### src/rtl/csa_pkg.sv
// -----------------------------------------------------------------------------
// csa_pkg
// Shared declarations for the carry-save final-merge block.
//   state_t  : IDLE / BUSY / DONE controller states
//   ceil_div : integer ceiling divide, used to size the number of slice cycles
// -----------------------------------------------------------------------------
package csa_pkg;

    typedef enum logic [1:0] {
        IDLE = 2'd0,
        BUSY = 2'd1,
        DONE = 2'd2
    } state_t;

    // Number of CHUNK-wide slices needed to cover a WIDTH-bit operand.
    function automatic int ceil_div(input int num, input int den);
        return (num + den - 32'sd1) / den;
    endfunction

endpackage

### src/rtl/csa_final_merge_chunk_add.sv
// -----------------------------------------------------------------------------
// fa_cell / merge_chunk_add
// Combinational slice adder for the final merge.
//   fa_cell         : single-bit full adder
//                     a_i, b_i, ci_i -> s_o, co_o
//   merge_chunk_add : CHUNK_BITS-wide ripple of fa_cell instances
//                     a_i[CHUNK_BITS], b_i[CHUNK_BITS], cin_i -> sum_o, cout_o
// -----------------------------------------------------------------------------
module fa_cell (
    input  logic a_i,
    input  logic b_i,
    input  logic ci_i,
    output logic s_o,
    output logic co_o
);
    assign s_o  = a_i ^ b_i ^ ci_i;
    assign co_o = (a_i & b_i) | (ci_i & (a_i ^ b_i));
endmodule

module merge_chunk_add #(
    parameter int CHUNK_BITS = 4
) (
    input  logic [CHUNK_BITS-1:0] a_i,
    input  logic [CHUNK_BITS-1:0] b_i,
    input  logic                  cin_i,
    output logic [CHUNK_BITS-1:0] sum_o,
    output logic                  cout_o
);
    // carry_s[k] is the carry into bit k; carry_s[CHUNK_BITS] leaves the slice
    logic [CHUNK_BITS:0] carry_s;

    assign carry_s[0] = cin_i;

    for (genvar k = 0; k < CHUNK_BITS; k++) begin : g_fa
        fa_cell u_fa (
            .a_i  (a_i[k]),
            .b_i  (b_i[k]),
            .ci_i (carry_s[k]),
            .s_o  (sum_o[k]),
            .co_o (carry_s[k+1])
        );
    end

    assign cout_o = carry_s[CHUNK_BITS];
endmodule

### src/rtl/csa_final_merge.sv
// -----------------------------------------------------------------------------
// csa_final_merge
// Resolves the final sum/carry row of a carry-save multiplier array into a
// binary product, one CHUNK_BITS slice per cycle, LSB slice first.
//   hi      = ({1'b0, sum_vec[W-1:1]} + carry_vec) mod 2^W
//   product = {hi, lo_bits}
//
// Ports
//   clk, rst              : clock, synchronous active-high reset
//   in_valid / in_ready   : operand handshake (ready only in IDLE)
//   sum_vec, carry_vec    : W-bit final carry-save row
//   lo_bits               : M already-resolved low product bits
//   out_valid / out_ready : product handshake (valid only in DONE)
//   product               : W+M-bit registered result
//   ovf_err               : sticky carry-out-of-bit-W-1 flag, only present when
//                           CSA_MERGE_OVF_CHK_EN is defined
// -----------------------------------------------------------------------------
module csa_final_merge
    import csa_pkg::*;
#(
    parameter int MAX_MLTCND_BITS = 12,
    parameter int MAX_MLTPLR_BITS = 9,
    parameter int CHUNK_BITS      = 4
) (
    input  logic                                     clk,
    input  logic                                     rst,
    input  logic                                     in_valid,
    output logic                                     in_ready,
    input  logic [MAX_MLTCND_BITS-1:0]               sum_vec,
    input  logic [MAX_MLTCND_BITS-1:0]               carry_vec,
    input  logic [MAX_MLTPLR_BITS-1:0]               lo_bits,
    output logic                                     out_valid,
    input  logic                                     out_ready,
    output logic [MAX_MLTCND_BITS+MAX_MLTPLR_BITS-1:0] product
`ifdef CSA_MERGE_OVF_CHK_EN
    ,
    output logic                                     ovf_err
`endif
);

    localparam int W     = MAX_MLTCND_BITS;
    localparam int M     = MAX_MLTPLR_BITS;
    localparam int C     = CHUNK_BITS;
    localparam int N     = ceil_div(W, C);
    localparam int NC    = N * C;
    // width of the final (possibly truncated) slice
    localparam int LAST  = W - (N - 1) * C;
    localparam int IDX_W = (N > 1) ? $clog2(N) : 1;
    localparam logic [IDX_W-1:0] IDX_LAST = IDX_W'(N - 1);

    state_t            state_q;
    logic [NC-1:0]     a_q;        // shifted sum row, consumed C bits per cycle
    logic [NC-1:0]     b_q;        // carry row, consumed C bits per cycle
    logic [NC-1:0]     res_q;      // result slices shift in from the top
    logic [M-1:0]      lo_q;
    logic [IDX_W-1:0]  idx_q;
    logic              cin_q;
    logic              in_ready_q;
    logic              out_valid_q;
    logic [W+M-1:0]    product_q;

    logic [C-1:0]      chunk_sum_s;
    logic              chunk_cout_s;
    logic [NC+C-1:0]   res_wide_s;
    logic [NC-1:0]     res_d;
    logic              last_slice_s;

    merge_chunk_add #(
        .CHUNK_BITS (C)
    ) u_chunk_add (
        .a_i    (a_q[C-1:0]),
        .b_i    (b_q[C-1:0]),
        .cin_i  (cin_q),
        .sum_o  (chunk_sum_s),
        .cout_o (chunk_cout_s)
    );

    // Next result image: new slice enters at the top, after N cycles slice 0
    // has drifted down to bit 0.
    always_comb begin
        res_wide_s   = {chunk_sum_s, res_q};
        res_d        = res_wide_s[NC+C-1:C];
        last_slice_s = (idx_q == IDX_LAST);
    end

`ifdef CSA_MERGE_OVF_CHK_EN
    logic              ovf_q;
    logic [C:0]        chunk_full_s;
    logic              last_carry_s;

    // Carry out of bit W-1: operand bits above W are zero, so for a truncated
    // final slice the carry appears at bit LAST of the slice sum.
    always_comb begin
        chunk_full_s = {chunk_cout_s, chunk_sum_s};
        last_carry_s = chunk_full_s[LAST];
    end

    // Sticky overflow flag, cleared only by reset.
    always_ff @(posedge clk) begin
        if (rst) begin
            ovf_q <= 1'b0;
        end else if ((state_q == BUSY) && last_slice_s && last_carry_s) begin
            ovf_q <= 1'b1;
        end else begin
            ovf_q <= ovf_q;
        end
    end

    assign ovf_err = ovf_q;
`endif

    // Controller, datapath registers and registered handshake outputs.
    always_ff @(posedge clk) begin
        if (rst) begin
            state_q     <= IDLE;
            a_q         <= '0;
            b_q         <= '0;
            res_q       <= '0;
            lo_q        <= '0;
            idx_q       <= '0;
            cin_q       <= 1'b0;
            in_ready_q  <= 1'b1;
            out_valid_q <= 1'b0;
            product_q   <= '0;
        end else begin
            case (state_q)
                IDLE: begin
                    if (in_valid && in_ready_q) begin
                        a_q        <= NC'(sum_vec >> 1);
                        b_q        <= NC'(carry_vec);
                        lo_q       <= lo_bits;
                        res_q      <= '0;
                        idx_q      <= '0;
                        cin_q      <= 1'b0;
                        in_ready_q <= 1'b0;
                        state_q    <= BUSY;
                    end
                end
                BUSY: begin
                    a_q   <= a_q >> C;
                    b_q   <= b_q >> C;
                    res_q <= res_d;
                    cin_q <= chunk_cout_s;
                    idx_q <= idx_q + IDX_W'(1);
                    if (last_slice_s) begin
                        // carry beyond bit W-1 is dropped by the truncation
                        product_q   <= {res_d[W-1:0], lo_q};
                        out_valid_q <= 1'b1;
                        state_q     <= DONE;
                    end
                end
                DONE: begin
                    if (out_ready) begin
                        out_valid_q <= 1'b0;
                        in_ready_q  <= 1'b1;
                        state_q     <= IDLE;
                    end
                end
                default: begin
                    out_valid_q <= 1'b0;
                    in_ready_q  <= 1'b1;
                    state_q     <= IDLE;
                end
            endcase
        end
    end

    assign in_ready  = in_ready_q;
    assign out_valid = out_valid_q;
    assign product   = product_q;

endmodule

### config.mk
export PLATFORM = ihp-sg13g2
export DESIGN_NAME = csa_final_merge
export DESIGN_NICKNAME = d
export VERILOG_FILES = /design/src/rtl/csa_pkg.sv /design/src/rtl/csa_final_merge_chunk_add.sv /design/src/rtl/csa_final_merge.sv
export SDC_FILE = /design/constraint.sdc
export NUM_CORES = 1
export LEC_CHECK = 0
export BUFFER_PORTS_ARGS = -buffer_cell sg13g2_buf_2
export CORE_MARGIN = 35
export CORE_UTILIZATION = 55
export CTS_BUF_LIST = sg13g2_buf_8
export DETAILED_ROUTE_END_ITERATION = 6
export GPL_TIMING_DRIVEN = 0
export PLACE_DENSITY_LB_ADDON = 0.1
export SETUP_SLACK_MARGIN = 0.05
export SLEW_MARGIN = 20
export SYNTH_ARGS = -nofsm -noshare
export SYNTH_HDL_FRONTEND = slang
export SYNTH_SLANG_ARGS = --single-unit
### constraint.sdc
create_clock -name clk -period 1 [get_ports clk]
set_input_delay 0.05 -clock clk [delete_from_list [all_inputs] [get_ports clk]]
set_output_delay 0.05 -clock clk [all_outputs]
set_load 0.005 [all_outputs]
Word-level counts from Yosys, hierarchy flattened
Index checks and enable logic that the tools add are counted.
{"block": "totals", "reg_bits": 73, "in_bits": 37}
{"block": "op_classes", "n_mux": 19, "add_sub_neg": 1, "bitwise": 22, "reduce_logical": 9, "eq_ne": 6}
{"op": "$pmux W12 S2", "n": 3}
{"op": "$mux W12", "n": 3}
{"op": "$reduce_and A3 Y1", "n": 3}
{"op": "$and A1 B1 Y1", "n": 8}
{"op": "$mux W2", "n": 4}
{"op": "$xor A1 B1 Y1", "n": 8}
{"op": "$ne A2 B2 Y1 const B", "n": 3}
{"op": "$pmux W1 S3", "n": 2}
{"op": "$pmux W2 S3", "n": 1}
{"op": "$reduce_and A2 Y1", "n": 3}
{"op": "$eq A2 B2 Y1 const B", "n": 2}
{"op": "$mux W1", "n": 4}
{"op": "$or A1 B1 Y1", "n": 4}
{"op": "$pmux W2 S2", "n": 1}
{"op": "$add A2 B1 Y2 const B", "n": 1}
{"op": "$eq A2 B1 Y1 const B", "n": 1}
{"op": "$logic_not A2 Y1", "n": 1}
{"op": "$not A1 Y1", "n": 2}
{"op": "$pmux W1 S2", "n": 1}
{"op": "$reduce_bool A2 Y1", "n": 1}
{"op": "$logic_and A1 B1 Y1", "n": 1}

Logic depth before layout (Yosys ltp)
Gate-level depths: netlist of run 1.
{"block": "depth", "ltp_word": 10, "depth_mapped": 7}

Cells and area by module
A second synthesis of run 1 with hierarchy kept.
{"block": "hier_totals", "cells_unflattened": 356, "hier_area_um2": 6176.1}
{"mod": "csa_final_merge", "seq_area_each_um2": 3331.2, "instances": 1, "area_per_inst_um2": 5965.6, "cells_per_inst": 336}
{"mod": "fa_cell", "seq_area_each_um2": 0.0, "instances": 4, "area_per_inst_um2": 52.6, "cells_per_inst": 5}

Least setup slack after synthesis of run 1
OpenSTA, ideal clock, no wires.
{"block": "synth_timing", "path_type": "register to register", "start": "reg state_q[0]", "end": "reg product_q[17] (netlist: product[17])", "stages_incl_launch_ff": 8, "arrival_time_ps": 788, "path_buffers": 3, "slack_ps": 84, "required_ps": 872, "path_cell_list": "dfrbpq_1 nor2b_2 buf_8 and2_1 buf_8 buf_16 nand2_2 a21oi_2"}
{"block": "synth_via", "elab_chain_len": 2}
{"item": "start: declaration", "line": "csa_final_merge.sv:51", "rtl": "state_t state_q;"}
{"item": "start signal: assignment", "line": "csa_final_merge.sv:115", "rtl": "state_q <= IDLE;"}
{"item": "start signal: assignment", "line": "csa_final_merge.sv:136", "rtl": "state_q <= BUSY;"}
{"item": "start signal: assignment", "line": "csa_final_merge.sv:149", "rtl": "state_q <= DONE;"}
{"item": "$eq A2 B1 Y1", "line": "csa_final_merge.sv:126", "rtl": "case (state_q)"}
{"item": "$reduce_and A2 Y1 (no source line)"}
{"item": "end signal: assignment", "line": "csa_final_merge.sv:147", "rtl": "product_q <= {res_d[W-1:0], lo_q};"}
{"item": "end: declaration", "line": "csa_final_merge.sv:60", "rtl": "logic [W+M-1:0] product_q;"}
Every way passes these cells.
A chain may end at the register's enable or synchronous reset.

Worst setup path after layout of run 1
{"block": "layout_timing", "start": "reg state_q[0]", "end": "reg product_q[16] (netlist: product[16])"}
The elaborated chain is that of the path after synthesis.

==> results.cfg, run 1 <==
[cells_and_area]
final_layout_size_suffix_gt1_frac = 0.3919
syn_to_final_growth_pct = 48.97
fin_area_sq_um = 9085
nets = 596
fin_cells = 569
final_util = 0.8468
antennaDiodeCount = 0

[sta]
whs_ns = 0.01536
setup_ws_ns = -0.04810
fin_skew_ns = 0.004790
setup_violations = 24
hold_violations = 0
rsz0062_at_grt = true
tns_ns = -0.5025
drv_slew = 0
tightest_slew_ns = 0.2622
fin_crit_sh = 1.048
fin_crit_ns = 1.048
drv_fanout = 1
timing.fmax_mhz = 954.1
relSlewSlack = 0.8954

[status]
violations = max-fanout violations, negative setup slack
outcome = complete, but fails checks

[floorplan]
die_y_microns = 175.3
ios = 60
die_w_microns = 175.3
die_area_sq_um = 30730
tapCellCount = 0
num_rows = 27
initial_core_util = 0.5684
core-area_sq_um = 10730

[logic_synthesis]
syn_area_sq_um = 6098
ys_seq_area_frac = 0.5463
ys_warn_count = 1
yosysMostFrequentCell = nand2_1
synth.avg_cell_area_sq_um = 17.18
synth_common_cells = nand2_1 (73), dfrbpq_1 (68), a21oi_1 (48)
synth_cell_types = 30
ys_ff_latch = 68
synth_area_leader_cell = dfrbpq_1
synthCells = 355
synthTopCellsByArea = dfrbpq_1 (55%), nand2_1 (8.7%), a21oi_1 (7.1%)
synth-main-ff-cell = dfrbpq_1
synth_top_cell_area_share = 0.5463

[placed_design]
place_area_sq_um = 7270
post-place-cells = 502
place_ws_ns = -0.3817
gp_congestion = 0.5017
dp_hpwl_microns = 10080
port_buffers = 58

[worst_setup_path]
start_kind = flop
worst_setup_path_end_kind = flop
crit_fanout = 8
arrival_ns = 1.14
path_class = reg2reg
critPathRequiredTime_ns = 1.09

[detailed_routing]
avgViaCountPerCell = 5.729
wl_per_cell_microns = 28.05
vias = 3260
drc_errors = 0
ant_nets = 0
dr.pass1.iters = 4
wirelength_microns = 15960
drt_iter0_drc = 294

[grt]
grt_max_degree = 17
grt_pass1_vias = 3168
grt_pass1_wl_microns = 21380
grt_use_total = 0.06198
grt.overflow.total = 0
antenna_found_initial = 0

[clock_network]
cts_tree = done
clk_latency_ns = 0.23
clk_pin_slew_ns = 0.03
h-tree-depth = 4
cts_buffers = 17
cts_buffer_depth = 2
cts_root_buffer = buf_8
clock_sinks = 68

[worst_hold_path]
hp-class = in2reg

[pwr]
power_frac_seq = 0.571
internal-power_mw = 5.546
switchingPower_mw = 1.273
pwr-share-comb = 0.127
p_total_mw = 6.819
p_leak_nw = 193.1
p_per_area_nw_per_um2 = 750.6
max-vdd-ir-drop_uv = 15390
power_switching_share = 0.1867
clkPwrFrac = 0.302

[flow_run]
cap_violations = 0
-- cells by family (layout without fill, tap and decap cells) --
logic type,Yosys count,count (layout),share of synthesized area
DFF,68,68,0.5463
AOI/OAI and AO/OA,93,93,0.1633
other,1,68,0.001190
and+or+nand+nor,158,158,0.2101
xor gates and xnor gates,6,6,0.01428
buffers and inverters,29,176,0.06487
-- path summary, 6_finish.rpt --
check / from / end / slack, ns / cells past startpoint
worst max-delay path: state_q[0] / product[16] / -0.05 / 8
worst min-delay path: carry_vec[10] / b_q[10] / 0.02 / 3
worst max register to register: state_q[0] / product[16] / -0.05 / 8
worst min register to register: lo_q[0] / product[0] / 0.30 / 2
-- repair_timing --
item,4_1_cts,5_1_grt
endpoints found under the setup margin,60,62
pin swaps,23,16
resized for setup,78,59
setup buffers,13,11
hold buffers,15,0
endpoints found under the hold margin,15,0
gates cloned,0,0
-- critical path, cell delays in order (launching register included) --
cell and delay, ns:
dfrbpq_2 0.21, nor2b_2 0.14, buf_8 0.10, and2_1 0.10, buf_8 0.09, buf_16 0.07, buf_16 0.07, nand2_2 0.06
a21oi_2 0.07
-- flip-flops by register name, indices dropped and copies added, names as in the netlist --
signal / count
lo_q: 9
out_valid: 1
idx_q: 2
in_ready: 1
res_q: 8
cin_q: 1
b_q: 12
a_q: 11
state_q: 2
product: 21
-- power by group through the flow --
stage,sequential (mW),clock [mW],combinational (mW)
3_5_place_dp,3.91,0,0.472
5_1_grt,3.90,2.21,0.922
3_3_place_gp,3.90,0,0.434
2_1_floorplan,3.89,0,0.312
6_report,3.89,2.06,0.867
4_1_cts,3.88,2.09,0.663
-- metal layers --
layer   wire, microns  track usage  vias to the layer above  share of wire
Metal5              0            0                        -              0
Metal4            770    0.0004247                        0          0.048
Metal3           6329      0.09184                      129           0.40
Metal2           8858       0.1632                     1532           0.56
Metal1              -            -                     1599              -
-- cells in the final DEF (no fill, tap or decap), types with 16 or more instances in the layout --
cell      netlist  final
tiehi           1     68
buf_1           8     27
a21oi_2        20     47
a21oi_1        48     21
a22oi_1        16     16
nor2_1         41     38
nand2_2        20     43
dfrbpq_1       68     60
nand2_1        73     50
buf_2           7     67
buf_8           4     31
-- area by class of cell --
cell class | instances | area [sq um]
Fill cell | 361 | 1644
Sequential cell | 68 | 3346
Clock buffer | 17 | 401.0
Inverter | 3 | 16.33
Buffer | 26 | 522.5
Timing Repair Buffer | 118 | 1624
Clock inverter | 12 | 65.32
Tie cell | 68 | 493.5
Multi-Input combinational cell | 257 | 2616
(Power assumes the default switching activity.)
==> run 2: changes to the inputs <==
Settings changed: SYNTH_HIERARCHICAL from default to 1.
==> run 2 against run 1 <==
The run still ends with max-fanout violations, negative setup slack unresolved. Count of clock-buffer cells in the layout is the same. Wire length up 13%. Synthesized cell count grew 0.28%. Sequential power about the same. Via count grew 9.9%. Power increased by 4.3%. Final cell count rose by 3.9%. Worst setup slack got worse by 0.22 ns. Clock power rose by 2%. Area after synthesis up 1.3%. Sequential share of layout area decreased by 0.91 points. Final area up 2.4%.
==> results.cfg, run 2 <==
[sta]
tightest_slew_ns = 0.2363
hold_violations = 0
fin_crit_sh = 1.268
setup_violations = 57
rsz0062_at_grt = true
drv_slew = 0
tns_ns = -4.432
drv_fanout = 1
setup_ws_ns = -0.2679
whs_ns = 0.02618
fin_crit_ns = 1.268
fin_skew_ns = 0.008619
timing.fmax_mhz = 788.7
relSlewSlack = 0.9058

[logic_synthesis]
synth_cell_types = 27
ys_ff_latch = 68
synth_top_cell_area_share = 0.5394
ys_seq_area_frac = 0.5394
synthTopCellsByArea = dfrbpq_1 (54%), o21ai_1 (6.9%), a21oi_1 (5.6%)
synth_comb_area_leader = compound AO/OA/AOI/OAI gates
synth_common_cells = dfrbpq_1 (68), o21ai_1 (47), a21oi_1 (38)
synth.avg_cell_area_sq_um = 17.35
yosysMostFrequentCell = dfrbpq_1
syn_area_sq_um = 6176
synthXorXnorAreaFrac = 0.01880
synth_simple_gate_area_frac = 0.1287
synth_area_leader_cell = dfrbpq_1
ys_warn_count = 8
synth-main-ff-cell = dfrbpq_1
synth-compound-area-share = 0.1736
synth_mux_area_frac = 0.04407
synthCells = 356

[cells_and_area]
fin_cells = 591
seqCellArea_sq_um = 3340
final_layout_size_suffix_gt1_frac = 0.2657
antennaDiodeCount = 0
layout_commonest_cell = buf_2
final_cell_mix = buf_2 (74), tiehi (68), dfrbpq_1 (63)
final_util = 0.8628
largest_reg_flops = 21
syn_to_final_growth_pct = 50.56
multiInputGateArea_sq_um = 2321
nets = 618
num-fill-cells = 314
fin_area_sq_um = 9299

[detailed_routing]
avgViaCountPerCell = 6.063
drt_iter0_drc = 320
wl_per_cell_microns = 30.41
metal4_length_microns = 1601
vias = 3583
wl_metal2_microns = 9222
wl_metal3_microns = 7134
dr.pass1.iters = 5
drc_errors = 0
wirelength_microns = 17970
ant_nets = 0

[placed_design]
post-place-cells = 509
port_buffers = 57
place_ws_ns = -0.4801
dp_hpwl_microns = 10700
place_area_sq_um = 7421
gp_congestion = 0.5224

[floorplan]
ios = 60
die_w_microns = 176.0
core-area_sq_um = 10780
num_rows = 27
die_area_sq_um = 30970
tapCellCount = 0
die_y_microns = 176.0
initial_core_util = 0.5731

[clock_network]
h-tree-depth = 4
clk_pin_slew_ns = 0.03
cts_tree = done
clock_sinks = 68
cts_root_buffer = buf_8
clk_latency_ns = 0.23
cts_buffers = 17
cts_buffer_depth = 2

[worst_setup_path]
r2r_cells = 10
r2r-start = cin_q
worst_setup_path_end_kind = flop
r2r_end = res_q[11]
regToRegSetupSlack_ns = -0.27
arrival_ns = 1.36
path_class = reg2reg
start_kind = flop
critPathRequiredTime_ns = 1.09
crit_fanout = 3

[status]
violations = max-fanout violations, negative setup slack
outcome = complete, but fails checks

[grt]
antenna_found_initial = 0
grt_pass1_vias = 3403
grt_use_total = 0.07448
grt.overflow.total = 0
grt_max_degree = 17
grt_pass1_wl_microns = 25470

[pwr]
p_per_area_nw_per_um2 = 765.1
max-vdd-ir-drop_uv = 11160
p_leak_nw = 193.4
p_total_mw = 7.114

[worst_hold_path]
hp-class = in2reg
hold-path-endpoint = lo_q[0]
hold_start = lo_bits[0]
min_path_cells = 3

[flow_run]
cap_violations = 0
==> run 2: worst max-delay path by stage <==
stage	start	end	slack (ns)	depth (start not counted)
floorplan	cin_q	product[20]	-0.12	10
global placement	a_q[0]	product[20]	-0.26	10
detailed placement	state_q[1]	a_q[1]	-0.48	8
CTS	cin_q	product[20]	-0.20	10
global route	cin_q	product[20]	-0.35	10
finish	cin_q	res_q[11]	-0.27	10
==> run 2: repair_timing <==
item / 4_1_cts / 5_1_grt
setup buffers: 33 / 12
endpoints found under the hold margin: 12 / 2
cloned: 0 / 0
endpoints found under the setup margin: 68 / 68
resized for setup: 96 / 28
pin swaps: 63 / 44
hold buffers: 12 / 2
==> run 2: power breakdown <==
part           total [mW]  switching (mW)  internal [mW]
logic                1.09           0.490          0.597
clock network        2.11           0.834           1.27
registers            3.92          0.0690           3.85
==> run 2: worst max-delay path, cell delays in order, from the launching register on <==
cell and delay, ns:
dfrbpq_2 0.20, a21oi_2 0.06, nor2_2 0.08, a21oi_2 0.07, nor2_2 0.09, a21oi_2 0.08
nor2_2 0.08, xnor2_1 0.11, xnor2_1 0.15, nand3_1 0.14, o21ai_1 0.07
==> run 2: logic make-up after synthesis <==
family / after synthesis
AOI/OAI and AO/OA: 107
xor gates and xnor gates: 8
buffers and inverters: 68
DFF: 68
muxes: 15
other: 1
and+or+nand+nor: 89
==> run 2: area by class of cell <==
class	instances	share of cell area
plain buffers	31	0.06068
clock buffers	17	0.04312
clock inverters	12	0.007024
inverters	36	0.02107
multi-input cells	219	0.2496
flip-flops and latches	68	0.3592
tie cells	68	0.05307
repair buffers	140	0.2062
==> run 2: layer usage <==
metal | vias up | track usage | share of wire
Metal1 | 1689 | - | -
Metal2 | 1653 | 0.1980 | 0.51
Metal3 | 238 | 0.1055 | 0.40
Metal4 | 3 | 0.004798 | 0.089
Metal5 | - | 0 | 0.00078
==> run 3: changes to the inputs <==
Settings changed: TNS_END_PERCENT from default to 5.
==> run 3 against run 2 <==
The run still ends with max-fanout violations, negative setup slack unresolved. Maximum frequency down 1.8%. First-iteration DRC count fell by 51%. Via count shrank 13%. Sequential power barely moved. Non-clock buffer count decreased by 29. Die area stayed put. Clock skew decreased by 0.0046 ns. Largest cell class unchanged.
==> results.cfg, run 3 (synthesis gave the netlist of run 2 again) <==
[status]
outcome = complete, but fails checks
violations = max-fanout violations, negative setup slack

[worst_setup_path]
crit_path_max_incr_delay_ns = 0.20
start_kind = flop
arrival_ns = 1.38
cp_slowest_cell = dfrbpq_2
cp_cell_sequence = a21oi_2, nor2_2, a21oi_2, nor2_2, a21oi_2, nor2_2, xnor2_1, xnor2_1, nand3_1, a21oi_1
worst_setup_path_end_kind = flop
crit_buf_inv = 0
critPathRequiredTime_ns = 1.09
crit_fanout = 3
path_class = reg2reg
regToRegSetupSlack_ns = -0.29
critical_path.top_delay_family = simple AND/OR/NAND/NOR gates

[floorplan]
core-area_sq_um = 10780
ios = 60
die_area_sq_um = 30970
die_w_microns = 176.0
initial_core_util = 0.5731
num_rows = 27
die_y_microns = 176.0
tapCellCount = 0

[cells_and_area]
final_cell_mix = buf_2 (74), tiehi (68), dfrbpq_1 (63)
antennaDiodeCount = 0
final_layout_size_suffix_gt1_frac = 0.2544
layout_commonest_cell = buf_2
num-fill-cells = 395
nets = 589
syn_to_final_growth_pct = 41.77
largest_reg_flops = 21
final_util = 0.8125

[pwr]
p_per_area_nw_per_um2 = 782.3
max-vdd-ir-drop_uv = 7647
p_leak_nw = 207.4
p_total_mw = 6.850

[sta]
rsz0062_at_grt = true
tns_ns = -4.069
whs_ns = 0.01793
timing.fmax_mhz = 774.4
fin_skew_ns = 0.004007
relSlewSlack = 0.9155
hold_violations = 0
drv_fanout = 1
drv_slew = 0
fin_crit_sh = 1.291
tightest_slew_ns = 0.2119
setup_ws_ns = -0.2913
setup_violations = 53
fin_crit_ns = 1.291

[clock_network]
cts_root_buffer = buf_8
clock_sinks = 68
h-tree-depth = 4
cts_tree = done
cts_buffers = 17
clk_latency_ns = 0.22
clk_pin_slew_ns = 0.03
cts_buffer_depth = 2

[detailed_routing]
drc_errors = 0
wl_per_cell_microns = 26.21
dr.pass1.iters = 4
wl_metal2_microns = 8044
avgViaCountPerCell = 5.553
vias = 3121
wl_metal3_microns = 6161
metal4_length_microns = 524
drt_iter0_drc = 156
wirelength_microns = 14730
ant_nets = 0

[placed_design]
dp_hpwl_microns = 10550
gp_congestion = 0.5176
port_buffers = 57

[grt]
grt_max_degree = 17
grt_pass1_wl_microns = 22200
grt_use_total = 0.06381
grt_pass1_vias = 3209
grt.overflow.total = 0
antenna_found_initial = 0

[flow_run]
cap_violations = 0

[worst_hold_path]
hp-class = in2reg
-- run 3: area by class of cell --
class	count	area, sq um	area share
Inverter	36	196.0	0.02238
Sequential cell	68	3340	0.3815
Tie cell	68	493.5	0.05636
Multi-Input combinational cell	219	2312	0.2640
Clock inverter	12	65.32	0.007460
Buffer	32	508.0	0.05802
Timing Repair Buffer	110	1441	0.1645
Clock buffer	17	401.0	0.04579
-- run 3: timing repair --
item                                   CTS  global route
setup buffers                           13             1
endpoints found under the hold margin   10             0
gates resized for setup                 66            20
hold buffers                            10             0
setup endpoints to repair               67            65
pin swaps                               40            21
-- run 3: final timing paths --
kind,from,endpoint,depth (start not counted)
max,cin_q,product[20],10
min,lo_bits[0],lo_q[0],3
max reg2reg,cin_q,product[20],10
min reg2reg,a_q[7],a_q[7],2
-- run 3: through the flow --
step	cells	instance area (sq um)	worst slack, ns
floorplan	423	6693	-0.1196
global placement	480	7210	-0.2677
detailed placement	509	7421	-0.4921
CTS	561	8638	-0.2130
global route	562	8756	-0.3517
finish	562	8756	-0.2913
-- run 3: tightest hold or removal path, stage by stage --
cell and delay [ns]:
buf_2 0.06, nand3_1 0.04, a21oi_1 0.06
-- run 3: routing by layer --
layer   part of all wire  global-route usage
Metal2              0.55              0.1652
Metal3              0.42             0.09675
Metal4             0.036           0.0004233
Metal5                 0                   0
-- run 3: power breakdown --
group | switching (mW) | total (mW) | internal (mW)
combinational | 0.418 | 0.882 | 0.464
clock | 0.782 | 2.05 | 1.27
sequential | 0.0616 | 3.91 | 3.85
